### config.mk
export PLATFORM = asap7
export DESIGN_NAME = div_unit
export DESIGN_NICKNAME = d
export VERILOG_FILES = /design/src/rtl/div_unit.sv
export SDC_FILE = /design/constraint.sdc
export NUM_CORES = 1
export LEC_CHECK = 0
export BUFFER_PORTS_ARGS = -buffer_cell BUFx2_ASAP7_75t_R
export CAP_MARGIN = 10
export CORE_MARGIN = 1
export CORE_UTILIZATION = 41
export CORNER = TC
export CTS_BUF_LIST = BUFx8_ASAP7_75t_R
export DETAILED_ROUTE_END_ITERATION = 6
export GPL_TIMING_DRIVEN = 1
export SLEW_MARGIN = 40
export SYNTH_ARGS = -nofsm -noshare
export SYNTH_HDL_FRONTEND = slang
export SYNTH_SLANG_ARGS = --single-unit
export TNS_END_PERCENT = 30
### constraint.sdc
# times in ps, capacitances in fF
create_clock -name clk -period 1015 [get_ports clk]
set_input_delay 203 -clock clk [delete_from_list [all_inputs] [get_ports clk]]
set_output_delay 203 -clock clk [all_outputs]
set_load 5 [all_outputs]
### src/rtl/div_unit.sv
// div_unit: iterative integer divider with register-file writeback.
//
// Radix-2 restoring divide on operand magnitudes, one quotient bit per cycle,
// with sign fix-up applied once the magnitudes are done. The result is held in
// DONE until the register-file write port is granted.
//
// Ports:
//   clk          - sole clock, rising edge
//   rst          - synchronous active-high reset
//   start        - begin a divide (accepted only while idle)
//   op[1:0]      - op[0]: 1 signed / 0 unsigned; op[1]: 1 remainder / 0 quotient
//   rd_in        - destination register index of the request
//   src0, src1   - dividend, divisor
//   wb_ready     - register-file write port granted this cycle
//   flush        - cancel any in-flight operation
//   busy         - high whenever not idle
//   RFWrite      - register-file write enable
//   rd           - register-file write index
//   rd_WriteData - register-file write data
module div_unit #(
    parameter int unsigned WORD    = 32,
    parameter int unsigned REG_LOG = 5
) (
    input  logic               clk,
    input  logic               rst,
    input  logic               start,
    input  logic [1:0]         op,
    input  logic [REG_LOG-1:0] rd_in,
    input  logic [WORD-1:0]    src0,
    input  logic [WORD-1:0]    src1,
    input  logic               wb_ready,
    input  logic               flush,
    output logic               busy,
    output logic               RFWrite,
    output logic [REG_LOG-1:0] rd,
    output logic [WORD-1:0]    rd_WriteData
);

    typedef enum logic [1:0] {StIdle, StCalc, StDone} state_e;

    state_e             state_q, state_d;
    logic [5:0]         cnt_q, cnt_d;
    logic [WORD-1:0]    rem_q, rem_d;      // partial remainder
    logic [WORD-1:0]    quo_q, quo_d;      // dividend shifting out, quotient shifting in
    logic [WORD-1:0]    dvsr_q, dvsr_d;    // divisor magnitude
    logic               rem_sel_q, rem_sel_d;
    logic               quo_neg_q, quo_neg_d;
    logic               rem_neg_q, rem_neg_d;
    logic               dz_q, dz_d;
    logic [REG_LOG-1:0] rd_lat_q, rd_lat_d;
    logic               wr_q, wr_d;
    logic [REG_LOG-1:0] rd_q, rd_d;
    logic [WORD-1:0]    data_q, data_d;

    logic               a_neg, b_neg;
    logic [WORD-1:0]    a_mag, b_mag;
    logic [WORD:0]      shifted;
    logic               ge;
    logic [WORD-1:0]    sub;
    logic [WORD-1:0]    quo_res, rem_res;

    always_comb begin
        a_neg = op[0] & src0[WORD-1];
        b_neg = op[0] & src1[WORD-1];
        a_mag = a_neg ? ({WORD{1'b0}} - src0) : src0;
        b_mag = b_neg ? ({WORD{1'b0}} - src1) : src1;

        // One restoring step: bring down the next dividend bit, subtract if it fits.
        shifted = {rem_q, quo_q[WORD-1]};
        ge      = shifted >= {1'b0, dvsr_q};
        sub     = WORD'(shifted - {1'b0, dvsr_q});

        // A zero divisor leaves an all-ones magnitude quotient, which must not be
        // sign-corrected; the remainder magnitude is |dividend| and regains its sign.
        quo_res = dz_q      ? {WORD{1'b1}} :
                  quo_neg_q ? ({WORD{1'b0}} - quo_q) : quo_q;
        rem_res = rem_neg_q ? ({WORD{1'b0}} - rem_q) : rem_q;
    end

    always_comb begin
        state_d   = state_q;
        cnt_d     = cnt_q;
        rem_d     = rem_q;
        quo_d     = quo_q;
        dvsr_d    = dvsr_q;
        rem_sel_d = rem_sel_q;
        quo_neg_d = quo_neg_q;
        rem_neg_d = rem_neg_q;
        dz_d      = dz_q;
        rd_lat_d  = rd_lat_q;
        wr_d      = wr_q;
        rd_d      = rd_q;
        data_d    = data_q;

        unique case (state_q)
            StIdle: begin
                if (start) begin
                    state_d   = StCalc;
                    cnt_d     = 6'd0;
                    rem_d     = {WORD{1'b0}};
                    quo_d     = a_mag;
                    dvsr_d    = b_mag;
                    rem_sel_d = op[1];
                    quo_neg_d = a_neg ^ b_neg;
                    rem_neg_d = a_neg;
                    dz_d      = (src1 == {WORD{1'b0}});
                    rd_lat_d  = rd_in;
                end
            end
            StCalc: begin
                if (cnt_q != 6'(WORD)) begin
                    rem_d = ge ? sub : shifted[WORD-1:0];
                    quo_d = {quo_q[WORD-2:0], ge};
                    cnt_d = cnt_q + 6'd1;
                end else begin
                    // All quotient bits are in; apply signs and present the result.
                    state_d = StDone;
                    wr_d    = 1'b1;
                    rd_d    = rd_lat_q;
                    data_d  = rem_sel_q ? rem_res : quo_res;
                end
            end
            StDone: begin
                if (wb_ready) begin
                    state_d = StIdle;
                    wr_d    = 1'b0;
                    rd_d    = {REG_LOG{1'b0}};
                    data_d  = {WORD{1'b0}};
                end
            end
            default: state_d = StIdle;
        endcase

        // Cancel wins over start and wb_ready.
        if (flush) begin
            state_d = StIdle;
            cnt_d   = 6'd0;
            wr_d    = 1'b0;
            rd_d    = {REG_LOG{1'b0}};
            data_d  = {WORD{1'b0}};
        end
    end

    always_ff @(posedge clk) begin
        if (rst) begin
            state_q   <= StIdle;
            cnt_q     <= 6'd0;
            rem_q     <= {WORD{1'b0}};
            quo_q     <= {WORD{1'b0}};
            dvsr_q    <= {WORD{1'b0}};
            rem_sel_q <= 1'b0;
            quo_neg_q <= 1'b0;
            rem_neg_q <= 1'b0;
            dz_q      <= 1'b0;
            rd_lat_q  <= {REG_LOG{1'b0}};
            wr_q      <= 1'b0;
            rd_q      <= {REG_LOG{1'b0}};
            data_q    <= {WORD{1'b0}};
        end else begin
            state_q   <= state_d;
            cnt_q     <= cnt_d;
            rem_q     <= rem_d;
            quo_q     <= quo_d;
            dvsr_q    <= dvsr_d;
            rem_sel_q <= rem_sel_d;
            quo_neg_q <= quo_neg_d;
            rem_neg_q <= rem_neg_d;
            dz_q      <= dz_d;
            rd_lat_q  <= rd_lat_d;
            wr_q      <= wr_d;
            rd_q      <= rd_d;
            data_q    <= data_d;
        end
    end

    assign busy         = (state_q != StIdle);
    assign RFWrite      = wr_q;
    assign rd           = rd_q;
    assign rd_WriteData = data_q;

endmodule

Word-level counts from Yosys, hierarchy flattened
Index checks and enable logic that the tools add are counted.
{ "word_totals": {"reg_bits": 151, "latch_bits": 0, "ramBits": 0, "romBits": 0, "inputBits": 76, "output_inout_bits": 39, "word_cells": 69, "memories": 0} }
{ "op_classes": {"addsub": 6, "mul": 0, "div": 0, "n_lt_le_gt_ge": 1, "n_eq_ne": 7, "shift": 0, "mux": 29, "bitwise": 3, "reduce_logical": 10} }
{ "ops": {"columns": ["operator", "n"], "rows": [
  ["32-bit 2-to-1 mux", 13],
  ["32-bit one-hot mux with 2 select lines", 3],
  ["1-bit by 32-bit subtractor with 32-bit output, first input constant", 4],
  ["33-bit by 32-bit greater-or-equal comparator with 1-bit output", 1],
  ["32-bit zero test", 1],
  ["32-bit subtractor", 1],
  ["6-bit 2-to-1 mux", 2],
  ["6-bit one-hot mux with 2 select lines", 1],
  ["5-bit 2-to-1 mux", 2],
  ["5-bit one-hot mux with 2 select lines", 1],
  ["3-bit AND reduction", 3],
  ["2-bit != test, second input constant", 4],
  ["6-bit by 1-bit adder with 6-bit output, second input constant", 1],
  ["2-bit 2-to-1 mux", 3],
  ["6-bit != test, second input constant", 1],
  ["2-bit one-hot mux with 3 select lines", 1],
  ["2-bit nonzero test", 3],
  ["1-bit AND", 2],
  ["2-bit by 1-bit == test with 1-bit output, second input constant", 1],
  ["2-bit == test, second input constant", 1],
  ["2-bit zero test", 1],
  ["1-bit 2-to-1 mux", 2],
  ["1-bit one-hot mux with 2 select lines", 1],
  ["2-bit AND reduction", 1],
  ["2 further kinds", 2]
]} }

Depth between registers and ports, before layout
Gate-level depths: netlist of run 1.
{ "depth": {"word_depth": 6, "depth_mapped": 12} }

Worst setup path after synthesis of run 1
No wires, ideal clock.
{ "synth_path": {"path_type": "input to register", "startpoint": "input port src1[4]", "endpoint": "register dvsr_q[30]", "setup_time_ps": 6.8, "arrival_ps": 595.7, "slack_ps": 412.5, "stages": 9, "path_buffers": 0, "path_cell_list": "OR5x1 > OR5x1 > OR4x1 > OR3x1 > OR4x1 > OR3x1 > NAND2x1 > XNOR2x2 > OA211x2"} }
{ "synth_between": {"elab_chain_cells": 2} }
{ "synth_rtl": {"columns": ["element", "line_no", "rtl"], "rows": [
  ["start: declaration", "30", "input logic [WORD-1:0] src1,"],
  ["1-bit by 32-bit subtractor with 32-bit output", "66", "b_mag = b_neg ? ({WORD{1'b0}} - src1) : src1;"],
  ["32-bit 2-to-1 mux", "66", null],
  ["end signal: assignment", "150", "dvsr_q <= {WORD{1'b0}};"],
  ["end signal: assignment", "164", "dvsr_q <= dvsr_d;"],
  ["end: declaration", "45", "logic [WORD-1:0] dvsr_q, dvsr_d;"]
]} }
No other way between the ends.
A chain may end at the register's enable or synchronous reset.

Worst setup path in the final report of run 1
{ "layout_path": {"startpoint": "input port src1[3]", "endpoint": "register dvsr_q[30]"} }
The elaborated chain is that of the path after synthesis.

==> qor.csv, run 1 <==
stage,metric,value,unit
setup_path,max_stage_delay,70,ps
setup_path,endpoint_kind,flop,
floorplan,core_area,436,um2
clocking,clock_latency,69,ps
sta,setup-tns-final,0,ps
grt,track_usage,0.107,
clocking,cts_tree,built,
routing,viasPerCell,8.29,
setup_path,startpoint_type,primary input,
floorplan,ios,115,
floorplan,dieArea,530,um2
sta,fmax,1730,MHz
power_and_ir_drop,power.total,0.000472,W
logic_synthesis,yosysSeqAreaShare,0.243,
setup_path,required,1074,ps
placement,port_buffers,114,
clocking,cts_resized,0,
grt,grt_max_degree,56,
setup_path,crit_family,simple AND/OR/NAND/NOR gates,
routing,vias,14194,
finish,nets,1622,
setup_path,crit_arrival,638,ps
placement,finalWeightedCongestion,0.606,
setup_path,critPathKind,primary input to flop,
routing,wire_per_inst,2.80,um
routing,post-route-drc-count,0,
power_and_ir_drop,ir_drop,0.987,mV
routing,firstDrtPassIters,4,
placement,pre_cts_ws,368,ps
setup_path,worstPathMaxFanout,6,
sta,worstMarginPinSlew,173,ps
placement,detailed_place_hpwl,3.72,mm
logic_synthesis,ys_seq_elements,151,
clocking,cts_root_buf,BUFx8,
routing,antenna_left,0,
routing,wirelength,4.80,mm
clocking,path_clk_slew,17,ps
logic_synthesis,synth_area_per_cell,0.123,um2
sta,setup_slack,436,ps
hold_path,worstHoldPathType,flop to flop,
clocking,cts-htree-levels,4,
sta,drv_slew,0,
sta,setup_violations,0,
floorplan,die_w,23.0,um
sta,clock_skew,6.94,ps
setup_path,path_cells,BUFx2 > OR5x1 > OR5x1 > OR4x1 > OR3x1 > OR4x1 > OR3x1 > NAND2x1 > XNOR2x2 > OA211x2,
logic_synthesis,synth_cell_types,38,
floorplan,start_util,0.416,
sta,whs,66.6,ps
floorplan,row_count,77,
sta,hold_violations,0,
logic_synthesis,synth.net_count,1550,
logic_synthesis,yosys_warnings,1,
finish,antenna_cells,0,
finish,stdcell_count,1712,
clocking,numCtsBuffers,17,
sta,min_period,579,ps
run_status,status,completed,
setup_path,slowest_stage,OR5x1,
grt,grt_pass1_wl,7.10,mm
grt,grt_pass1_vias,12429,
placement,place_inst,1676,
clocking,clock_sinks,151,
finish,drive_above_1_share,0.453,
floorplan,die_h,23.0,um
logic_synthesis,synth_area,181,um2
grt,grt_overflow,0,
sta,maxSlewHeadroom,0.459,
setup_path,crit_buf_inv,1,
finish,area_growth,7.93,%
routing,first_iter_violations,314,
sta,fin_crit_sh,0.570,
power_and_ir_drop,power.density,2420,nW/um2
clocking,holdBufCountCts,0,
clocking,cts_buffer_depth,2,
clocking,cts_setup_buffers,0,
sta,rsz0062_at_grt,false,
flow_run,maxCapViolCount,0,
power_and_ir_drop,p_leak,188,nW
logic_synthesis,syn_inst,1473,
-- final cells by class --
| class | count | area, um2 |
|---|---|---|
| fillers | 2229 | 240 |
| multi-input cells | 1131 | 126 |
| repair buffers | 138 | 11.5 |
| clock inverters | 13 | 1.18 |
| flip-flops and latches | 151 | 44.0 |
| inverters | 106 | 4.68 |
| well taps | 154 | 4.49 |
| clock buffers | 19 | 3.32 |
-- sequential cells by signal, summed over array words and instances, names as in the netlist --
name	count
rd_WriteData	32
RFWrite	1
rem_neg_q	1
rd	5
cnt_q	6
state_q	2
rem_sel_q	1
quo_neg_q	1
dvsr_q	32
rd_lat_q	5
quo_q	32
rem_q	32
dz_q	1
-- layer usage --
layer / wire, um / vias to the layer above / global-route usage
M4: 418 / 83 / 0.0251
M1: - / 5370 / -
M7: 0 / - / 0
M6: 0 / 0 / 0
M5: 89 / 2 / 0.0203
M2: 2090 / 7919 / 0.275
M3: 2200 / 820 / 0.202
-- power breakdown --
group | internal (W) | leakage (nW) | switching [W]
logic | 0.0000692 | 148 | 0.0000611
registers | 0.000186 | 33.6 | 0.0000147
clock network | 0.0000682 | 5.57 | 0.0000725
total | 0.000323 | 188 | 0.000148
-- worst reg2reg max path, delay by kind of cell, from the launching register on --
kind,cells,stage delay [ps]
compound gates,2,75
xor+xnor,1,51
buf+inv,1,42
flops,1,78
simple gates,6,240
-- cells by family (layout without fill, tap and decap cells) --
group,count (synthesis),in the layout,share of synthesized area
adders and majority gates,13,13,0.00983
DFF,151,151,0.243
xor gates and xnor gates,172,172,0.152
buffers and inverters,191,276,0.0600
AOI/OAI and AO/OA,464,464,0.293
and+or+nand+nor,482,482,0.241
-- synthesized netlist by cell type, drive strengths merged --
| cell type | n | area [um2] |
|---|---|---|
| DFFHQN | 151 | 44.0 |
| XNOR2 | 129 | 20.7 |
| OA21 | 115 | 11.7 |
| INV | 106 | 4.67 |
| AO21 | 98 | 8.57 |
| NAND2 | 97 | 8.49 |
| OA211 | 94 | 11.0 |
| BUF | 85 | 6.20 |
| AND2 | 83 | 7.26 |
| NOR2 | 74 | 6.47 |
| OR3 | 68 | 5.95 |
| AND3 | 61 | 5.34 |
| OR2 | 43 | 3.76 |
| XOR2 | 43 | 6.90 |
| AO221 | 30 | 4.37 |
| AOI21 | 27 | 3.15 |
| AO32 | 25 | 2.92 |
| AND4 | 24 | 2.45 |
| OAI21 | 22 | 2.57 |
| MAJ | 12 | 1.57 |
| AO22 | 11 | 1.44 |
| OAI22 | 10 | 1.46 |
| OR4 | 10 | 1.02 |
| AND5 | 9 | 1.05 |
| AOI211 | 6 | 1.05 |
| AOI22 | 6 | 0.875 |
| NOR3 | 6 | 0.962 |
| AOI221 | 5 | 1.02 |
| OR5 | 5 | 0.583 |
| OA22 | 4 | 0.583 |
| OA31 | 4 | 0.875 |
| AO31 | 3 | 0.700 |
| AO211 | 2 | 0.467 |
| NAND3 | 2 | 0.321 |
| AO222 | 1 | 0.175 |
| FA | 1 | 0.204 |
| OA222 | 1 | 0.175 |
-- final timing paths --
path,endpoint,slack [ps],cells after the start,startpoint
min reg2reg,rd_WriteData[22],67,2,rd_WriteData[22]
max reg2reg,rem_q[29],509,10,rem_q[26]
min,rd_WriteData[22],67,2,rd_WriteData[22]
max,dvsr_q[30],436,10,src1[3]
-- metrics by stage --
stage / utilization / instance area [um2]
final: 0.449 / 195
after global routing: 0.449 / 195
after CTS: 0.447 / 195
after detailed placement: 0.437 / 190
after global placement: 0.433 / 189
after floorplan: - / 181
-- cell usage in the layout, fill, tap and decap left out, types with 10 or more instances in the layout --
| master | n |
|---|---|
| DFFHQNx1 | 151 |
| XNOR2x2 | 129 |
| OA21x2 | 115 |
| BUFx2 | 114 |
| INVx1 | 105 |
| AO21x1 | 98 |
| NAND2x1 | 97 |
| OA211x2 | 94 |
| AND2x2 | 83 |
| NOR2x1 | 74 |
| OR3x1 | 68 |
| AND3x1 | 61 |
| OR2x2 | 43 |
| XOR2x2 | 43 |
| AO221x1 | 30 |
| AOI21x1 | 27 |
| AO32x1 | 25 |
| AND4x1 | 24 |
| OAI21x1 | 22 |
| BUFx8 | 19 |
| MAJx2 | 12 |
| AO22x1 | 11 |
| BUFx3 | 11 |
| OAI22x1 | 10 |
| OR4x1 | 10 |
(Power assumes the default switching activity.)
==> run 2: changes to the inputs <==
Settings changed: ABC_AREA set to 1.
Clock period 1015 ps to 496 ps, I/O delays scaled along.
==> run 2 against run 1 <==
Against the previous run: clock skew fell by 2.0 ps; power rose by 110%; routed wire length rose by 2.0%; utilization fell by 0.64 points; combinational power rose by 150%; register-to-register slack got worse by 440 ps; sequential share of layout area fell by 2.3 points; final cell count rose by 21%; global-route usage fell by 0.52 points; sequential cell count did not move; largest power group unchanged.
==> qor.csv, run 2 <==
stage,metric,value,unit
clocking,cts-htree-levels,4,
logic_synthesis,synth_area,204,um2
power_and_ir_drop,power.density,4660,nW/um2
logic_synthesis,synth_most_common_cell,INVx1,
sta,min_period,427,ps
floorplan,row_count,82,
setup_path,required,552,ps
sta,clock_skew,4.90,ps
clocking,path_clk_slew,18,ps
placement,pre_cts_ws,77.2,ps
setup_path,slowest_stage,DFFHQNx1,
logic_synthesis,yosys_warnings,1,
placement,detailed_place_hpwl,4.04,mm
setup_path,worstReg2RegStart,rem_q[15],
clocking,cts_resized,0,
power_and_ir_drop,ir_drop,2.20,mV
routing,wirelength,4.90,mm
grt,track_usage,0.102,
clocking,holdBufCountCts,0,
setup_path,crit_top_cell,AOI21x1,
logic_synthesis,synth_cell_types,41,
floorplan,die_w,24.3,um
logic_synthesis,synth.net_count,1906,
finish,layout_commonest_cell,INVx1,
clocking,clock_sinks,151,
grt,grtUsagem2,0.242,
routing,wire_per_inst,2.36,um
clocking,numCtsBuffers,17,
routing,viasPerCell,7.40,
setup_path,crit_arrival,483,ps
setup_path,crit_start,rem_q[15],
floorplan,start_util,0.414,
floorplan,dieArea,590,um2
sta,drv_slew,0,
logic_synthesis,synth_area_per_cell,0.111,um2
setup_path,critPathKind,flop to flop,
routing,wirelength_m2,2.06,mm
logic_synthesis,ys_seq_elements,151,
grt,use_m4,0.0183,
setup_path,startpoint_type,flop,
sta,setup-tns-final,0,ps
floorplan,ios,115,
sta,worstMarginPinSlew,185,ps
sta,maxSlewHeadroom,0.423,
sta,rsz0062_at_grt,false,
routing,vias,15333,
routing,firstDrtPassIters,4,
setup_path,max_stage_delay,86,ps
sta,hold_violations,0,
floorplan,core_area,493,um2
logic_synthesis,synth_top_area_share,0.216,
sta,setup_violations,0,
finish,antenna_cells,0,
logic_synthesis,syn_inst,1829,
finish,nets,1975,
hold_path,worstHoldPathType,primary input to flop,
power_and_ir_drop,p_leak,196,nW
logic_synthesis,yosys.area.top_type,DFFHQNx1,
setup_path,crit_family,simple AND/OR/NAND/NOR gates,
routing,post-route-drc-count,0,
finish,drive_above_1_share,0.279,
routing,antenna_left,0,
routing,first_iter_violations,228,
setup_path,path_cells,XNOR2x1 > NAND2x1 > NOR2x1 > INVx2 > NOR2x2 > NAND3x1 > OAI21x1 > AOI21x1 > BUFx3 > AOI21x1 > OAI21x1 > AOI21x1,
finish,area_growth,6.83,%
clocking,cts_buffer_depth,2,
floorplan,die_h,24.3,um
setup_path,endpoint_kind,flop,
finish,multi_input_area,141,um2
finish,regArea,44.0,um2
logic_synthesis,yosysSeqAreaShare,0.216,
clocking,cts_setup_buffers,0,
sta,fin_crit_sh,0.861,
placement,port_buffers,114,
grt,busiest_layer,M2,
flow_run,maxCapViolCount,0,
logic_synthesis,ys_top_cells_by_count,"INVx1, AOI21x1, NAND2x1, DFFHQNx1, NOR2x1",
clocking,clock_latency,67,ps
setup_path,worstPathMaxFanout,34,
clocking,cts_root_buf,BUFx8,
grt,grt_overflow,0,
grt,grt_pass1_wl,7.58,mm
clocking,cts_tree,built,
sta,setup_slack,68.8,ps
logic_synthesis,synthArstFlopShare,0,
finish,most-common-layout-cells,"INVx1, AOI21x1, NAND2x1",
finish,fillerInstances,2636,
routing,wl_m3,2.43,mm
sta,fmax,2340,MHz
logic_synthesis,ys_dominant_reg_cell,DFFHQNx1,
hold_path,hold_path.startpoint,rd_in[0],
logic_synthesis,synthTopCellsByArea,"DFFHQNx1, AOI21x1, NAND2x1",
grt,grtUsagem3,0.210,
grt,grt_max_degree,75,
run_status,status,completed,
setup_path,crit_buf_inv,2,
placement,finalWeightedCongestion,0.607,
routing,wl_m4,289,um
grt,grt_pass1_vias,14155,
==> run 2: cell count changes after synthesis, sizes merged, moves of 27 or more <==
cell	delta
INV	+145
NAND2	+91
OR3	-34
NOR2	+78
AOI21	+195
AO21	+50
OAI21	+110
OA211	-90
OR2	-27
XNOR2	-88
==> run 2: cell families after synthesis <==
family | Yosys count | synth area share
compound gates | 658 | 0.351
xor+xnor | 98 | 0.0775
fa+ha+maj | 5 | 0.00358
buf+inv | 350 | 0.0935
flops | 151 | 0.216
simple gates | 567 | 0.259
==> run 2: path summary, 6_finish.rpt <==
kind,end,depth (start not counted),slack [ps]
max reg2reg,rem_q[16],12,69
max,rem_q[16],12,69
min,rd_lat_q[0],2,55
min reg2reg,quo_q[1],1,68
==> run 2: where the power goes <==
part	switching (W)	internal, W
Sequential	0.0000231	0.000380
Clock	0.000147	0.000140
Combinational	0.000184	0.000139
Total	0.000354	0.000659
==> run 2: layout make-up <==
type                       instances  share of cell area
tap                              164              0.0220
clock inverter                    11             0.00522
timing repair buffer             149              0.0578
multi-input combinational       1328               0.646
clock buffer                      19              0.0153
inverter                         251              0.0512
sequential                       151               0.202
==> run 2: per-layer routing <==
metal  share of wire  up-vias
M5             0.024        0
M7                 0        -
M2              0.42     8487
M3              0.50      622
M6                 0        0
M1                 -     6123
M4             0.059      101
==> run 2: through the flow <==
stage,util,instance area (um2),total power [W],hold WS [ps],cells
after floorplan,-,204,0.000686,63.8,1829
after CTS,0.442,218,0.00102,50.8,2073
after detailed placement,0.433,213,0.000739,66.6,2043
final,0.442,218,0.00101,55.5,2073
after global placement,0.429,211,0.000732,65.9,2034
after global routing,0.442,218,0.00104,49.4,2073
==> run 3: changes to the inputs <==
--- a/config.mk
+++ b/config.mk
@@ -11,3 +11,3 @@
 export CORE_MARGIN = 1
-export CORE_UTILIZATION = 41
+export CORE_UTILIZATION = 57
 export CORNER = TC
@@ -16,2 +16,4 @@
 export GPL_TIMING_DRIVEN = 1
+export PLACE_DENSITY = 0.81
+export REMOVE_ABC_BUFFERS = 1
 export SLEW_MARGIN = 40
==> constraint.sdc (replaced) <==
# times in ps, capacitances in fF
create_clock -name clk -period 496 [get_ports clk]
set_input_delay 49.6 -clock clk [delete_from_list [all_inputs] [get_ports clk]]
set_output_delay 49.6 -clock clk [all_outputs]
set_load 5 [all_outputs]
==> run 3 against run 2 <==
Against the previous run: critical path depth did not move; setup slack improved by 20 ps; final cell count fell by 1.4%; count of clock-buffer cells in the layout fell by 1; cell area fell by 0.44%; hold slack got worse by 50 ps; maximum frequency rose by 4.8%; die area fell by 26%; clock power rose by 6%; sequential power fell by 1%; clock skew rose by 1.1 ps; first-iteration DRC count fell by 0.44%.
==> qor.csv, run 3 (synthesis gave the netlist of run 2 again) <==
stage,metric,value,unit
routing,firstDrtPassIters,6,
grt,grt_max_degree,45,
finish,layout_commonest_cell,INVx1,
clocking,cts_setup_buffers,0,
sta,worstMarginPinSlew,173,ps
run_status,status,completed,
floorplan,core_area,351,um2
setup_path,reg2reg_to,rem_q[1],
floorplan,row_count,69,
clocking,clock_latency,67,ps
clocking,cts_resized,0,
clocking,numCtsBuffers,17,
setup_path,path_cells,XNOR2x1 > NAND2x1 > INVx1 > NAND2x1 > NOR2x2 > NAND3x1 > OAI21x1 > AOI21x1 > BUFx6f > NAND2x1 > NAND2x1 > AOI21x1,
floorplan,ios,115,
clocking,cts_root_buf,BUFx8,
hold_path,whs_path_depth,2,
setup_path,startpoint_type,flop,
floorplan,start_util,0.581,
power_and_ir_drop,ir_drop,2.18,mV
grt,track_usage,0.123,
routing,viasPerCell,7.64,
finish,fin_util,0.617,
routing,antenna_left,0,
power_and_ir_drop,p_leak,195,nW
flow_run,maxCapViolCount,0,
finish,regArea,44.0,um2
sta,whs,5.18,ps
setup_path,endpoint_kind,flop,
sta,fin_crit_sh,0.822,
clocking,cts_buffer_depth,2,
finish,antenna_cells,0,
routing,first_iter_violations,227,
sta,fmax,2450,MHz
placement,port_buffers,114,
finish,most-common-layout-cells,"INVx1, AOI21x1, NAND2x1",
sta,hold_violations,0,
setup_path,slowest_stage,DFFHQNx1,
setup_path,crit_top_cell,NAND2x1,
setup_path,reg2reg_slack,88,ps
finish,multi_input_area,141,um2
sta,setup-tns-final,0,ps
hold_path,min_to,rd_lat_q[3],
floorplan,die_w,20.9,um
power_and_ir_drop,power.density,4720,nW/um2
setup_path,crit_arrival,463,ps
routing,wirelength,4.41,mm
routing,vias,15626,
sta,maxSlewHeadroom,0.459,
finish,area_growth,6.36,%
grt,grt_pass1_wl,7.03,mm
finish,drive_above_1_share,0.279,
floorplan,die_h,20.9,um
setup_path,required,552,ps
grt,grt_pass1_vias,14562,
placement,detailed_place_hpwl,3.45,mm
clocking,clock_sinks,151,
setup_path,ff2ff_path_depth,12,
sta,drv_slew,0,
clocking,path_clk_slew,20,ps
routing,wire_per_inst,2.16,um
setup_path,worstPathMaxFanout,36,
placement,finalWeightedCongestion,0.611,
sta,clock_skew,6.00,ps
setup_path,max_stage_delay,90,ps
clocking,cts-htree-levels,4,
routing,post-route-drc-count,0,
hold_path,worstHoldPathType,primary input to flop,
grt,grt_overflow,0,
finish,nets,1971,
setup_path,worstReg2RegStart,rem_q[19],
setup_path,critPathKind,flop to flop,
clocking,cts_tree,built,
sta,rsz0062_at_grt,false,
finish,fillerInstances,1946,
sta,setup_violations,0,
sta,min_period,408,ps
clocking,holdBufCountCts,0,
hold_path,hold_path.startpoint,rd_in[3],
floorplan,dieArea,437,um2
==> run 3: cell count changes in the layout (fill, tap and decap cells not counted) <==
cell / change
CKINVDCx5p33: -1
CKINVDCx6p67: +2
INVx5: +3
BUFx4f: +1
BUFx12: -3
INVx4: -2
INVx1: -2
BUFx12f: +1
BUFx2: -1
BUFx8: -1
BUFx16f: -1
BUFx3: -1
INVx6: +3
==> run 3: area by class of cell <==
type | instances | share of cell area
clock buffer | 18 | 0.0145
clock inverter | 14 | 0.00868
inverter | 251 | 0.0515
multi-input combinational | 1328 | 0.649
sequential | 151 | 0.203
tap | 138 | 0.0186
timing repair buffer | 145 | 0.0544
==> run 3: worst max path at each step <==
stage | start | to | slack, ps | cells after the start
2_1_floorplan | state_q[1] | quo_q[1] | -577 | 8
3_3_place_gp | rst | cnt_q[1] | 105 | 4
5_1_grt | rem_q[19] | rem_q[1] | 81 | 12
4_1_cts | rem_q[19] | rem_q[8] | 98 | 12
6_report | rem_q[19] | rem_q[1] | 88 | 12
3_5_place_dp | rem_q[19] | rem_q[9] | 106 | 12
==> run 3: stage by stage <==
stage	instance area, um2	std cells	setup slack, ps	total power [W]
after floorplan	196	1730	-577	0.000676
after global placement	211	2007	105	0.000726
after detailed placement	212	2011	106	0.000731
after CTS	217	2043	98.2	0.00102
after global routing	217	2045	80.6	0.00105
final	217	2045	88.4	0.00102
==> run 3: report_power, final <==
part | switching [W] | internal [W] | total [W] | leakage, nW
registers | 0.0000206 | 0.000380 | 0.000400 | 33.6
logic | 0.000183 | 0.000138 | 0.000321 | 155
clock network | 0.000162 | 0.000141 | 0.000303 | 6.11
==> run 3: critical path, delay by kind of cell, from the launching register on <==
kind	cells	cell delay (ps)
DFF	1	90
buffers and inverters	2	56
AOI/OAI and AO/OA	3	47
xor gates and xnor gates	1	45
and+or+nand+nor	6	139
==> run 3: layer usage <==
| layer | share of wire | global-route usage | vias up | routed length, um |
|---|---|---|---|---|
| M1 | - | - | 6120 | - |
| M2 | 0.38 | 0.293 | 8585 | 1690 |
| M3 | 0.50 | 0.256 | 839 | 2200 |
| M4 | 0.10 | 0.0259 | 82 | 446 |
| M5 | 0.017 | 0.0199 | 0 | 76 |
| M6 | 0 | 0 | 0 | 0 |
| M7 | 0 | 0 | - | 0 |
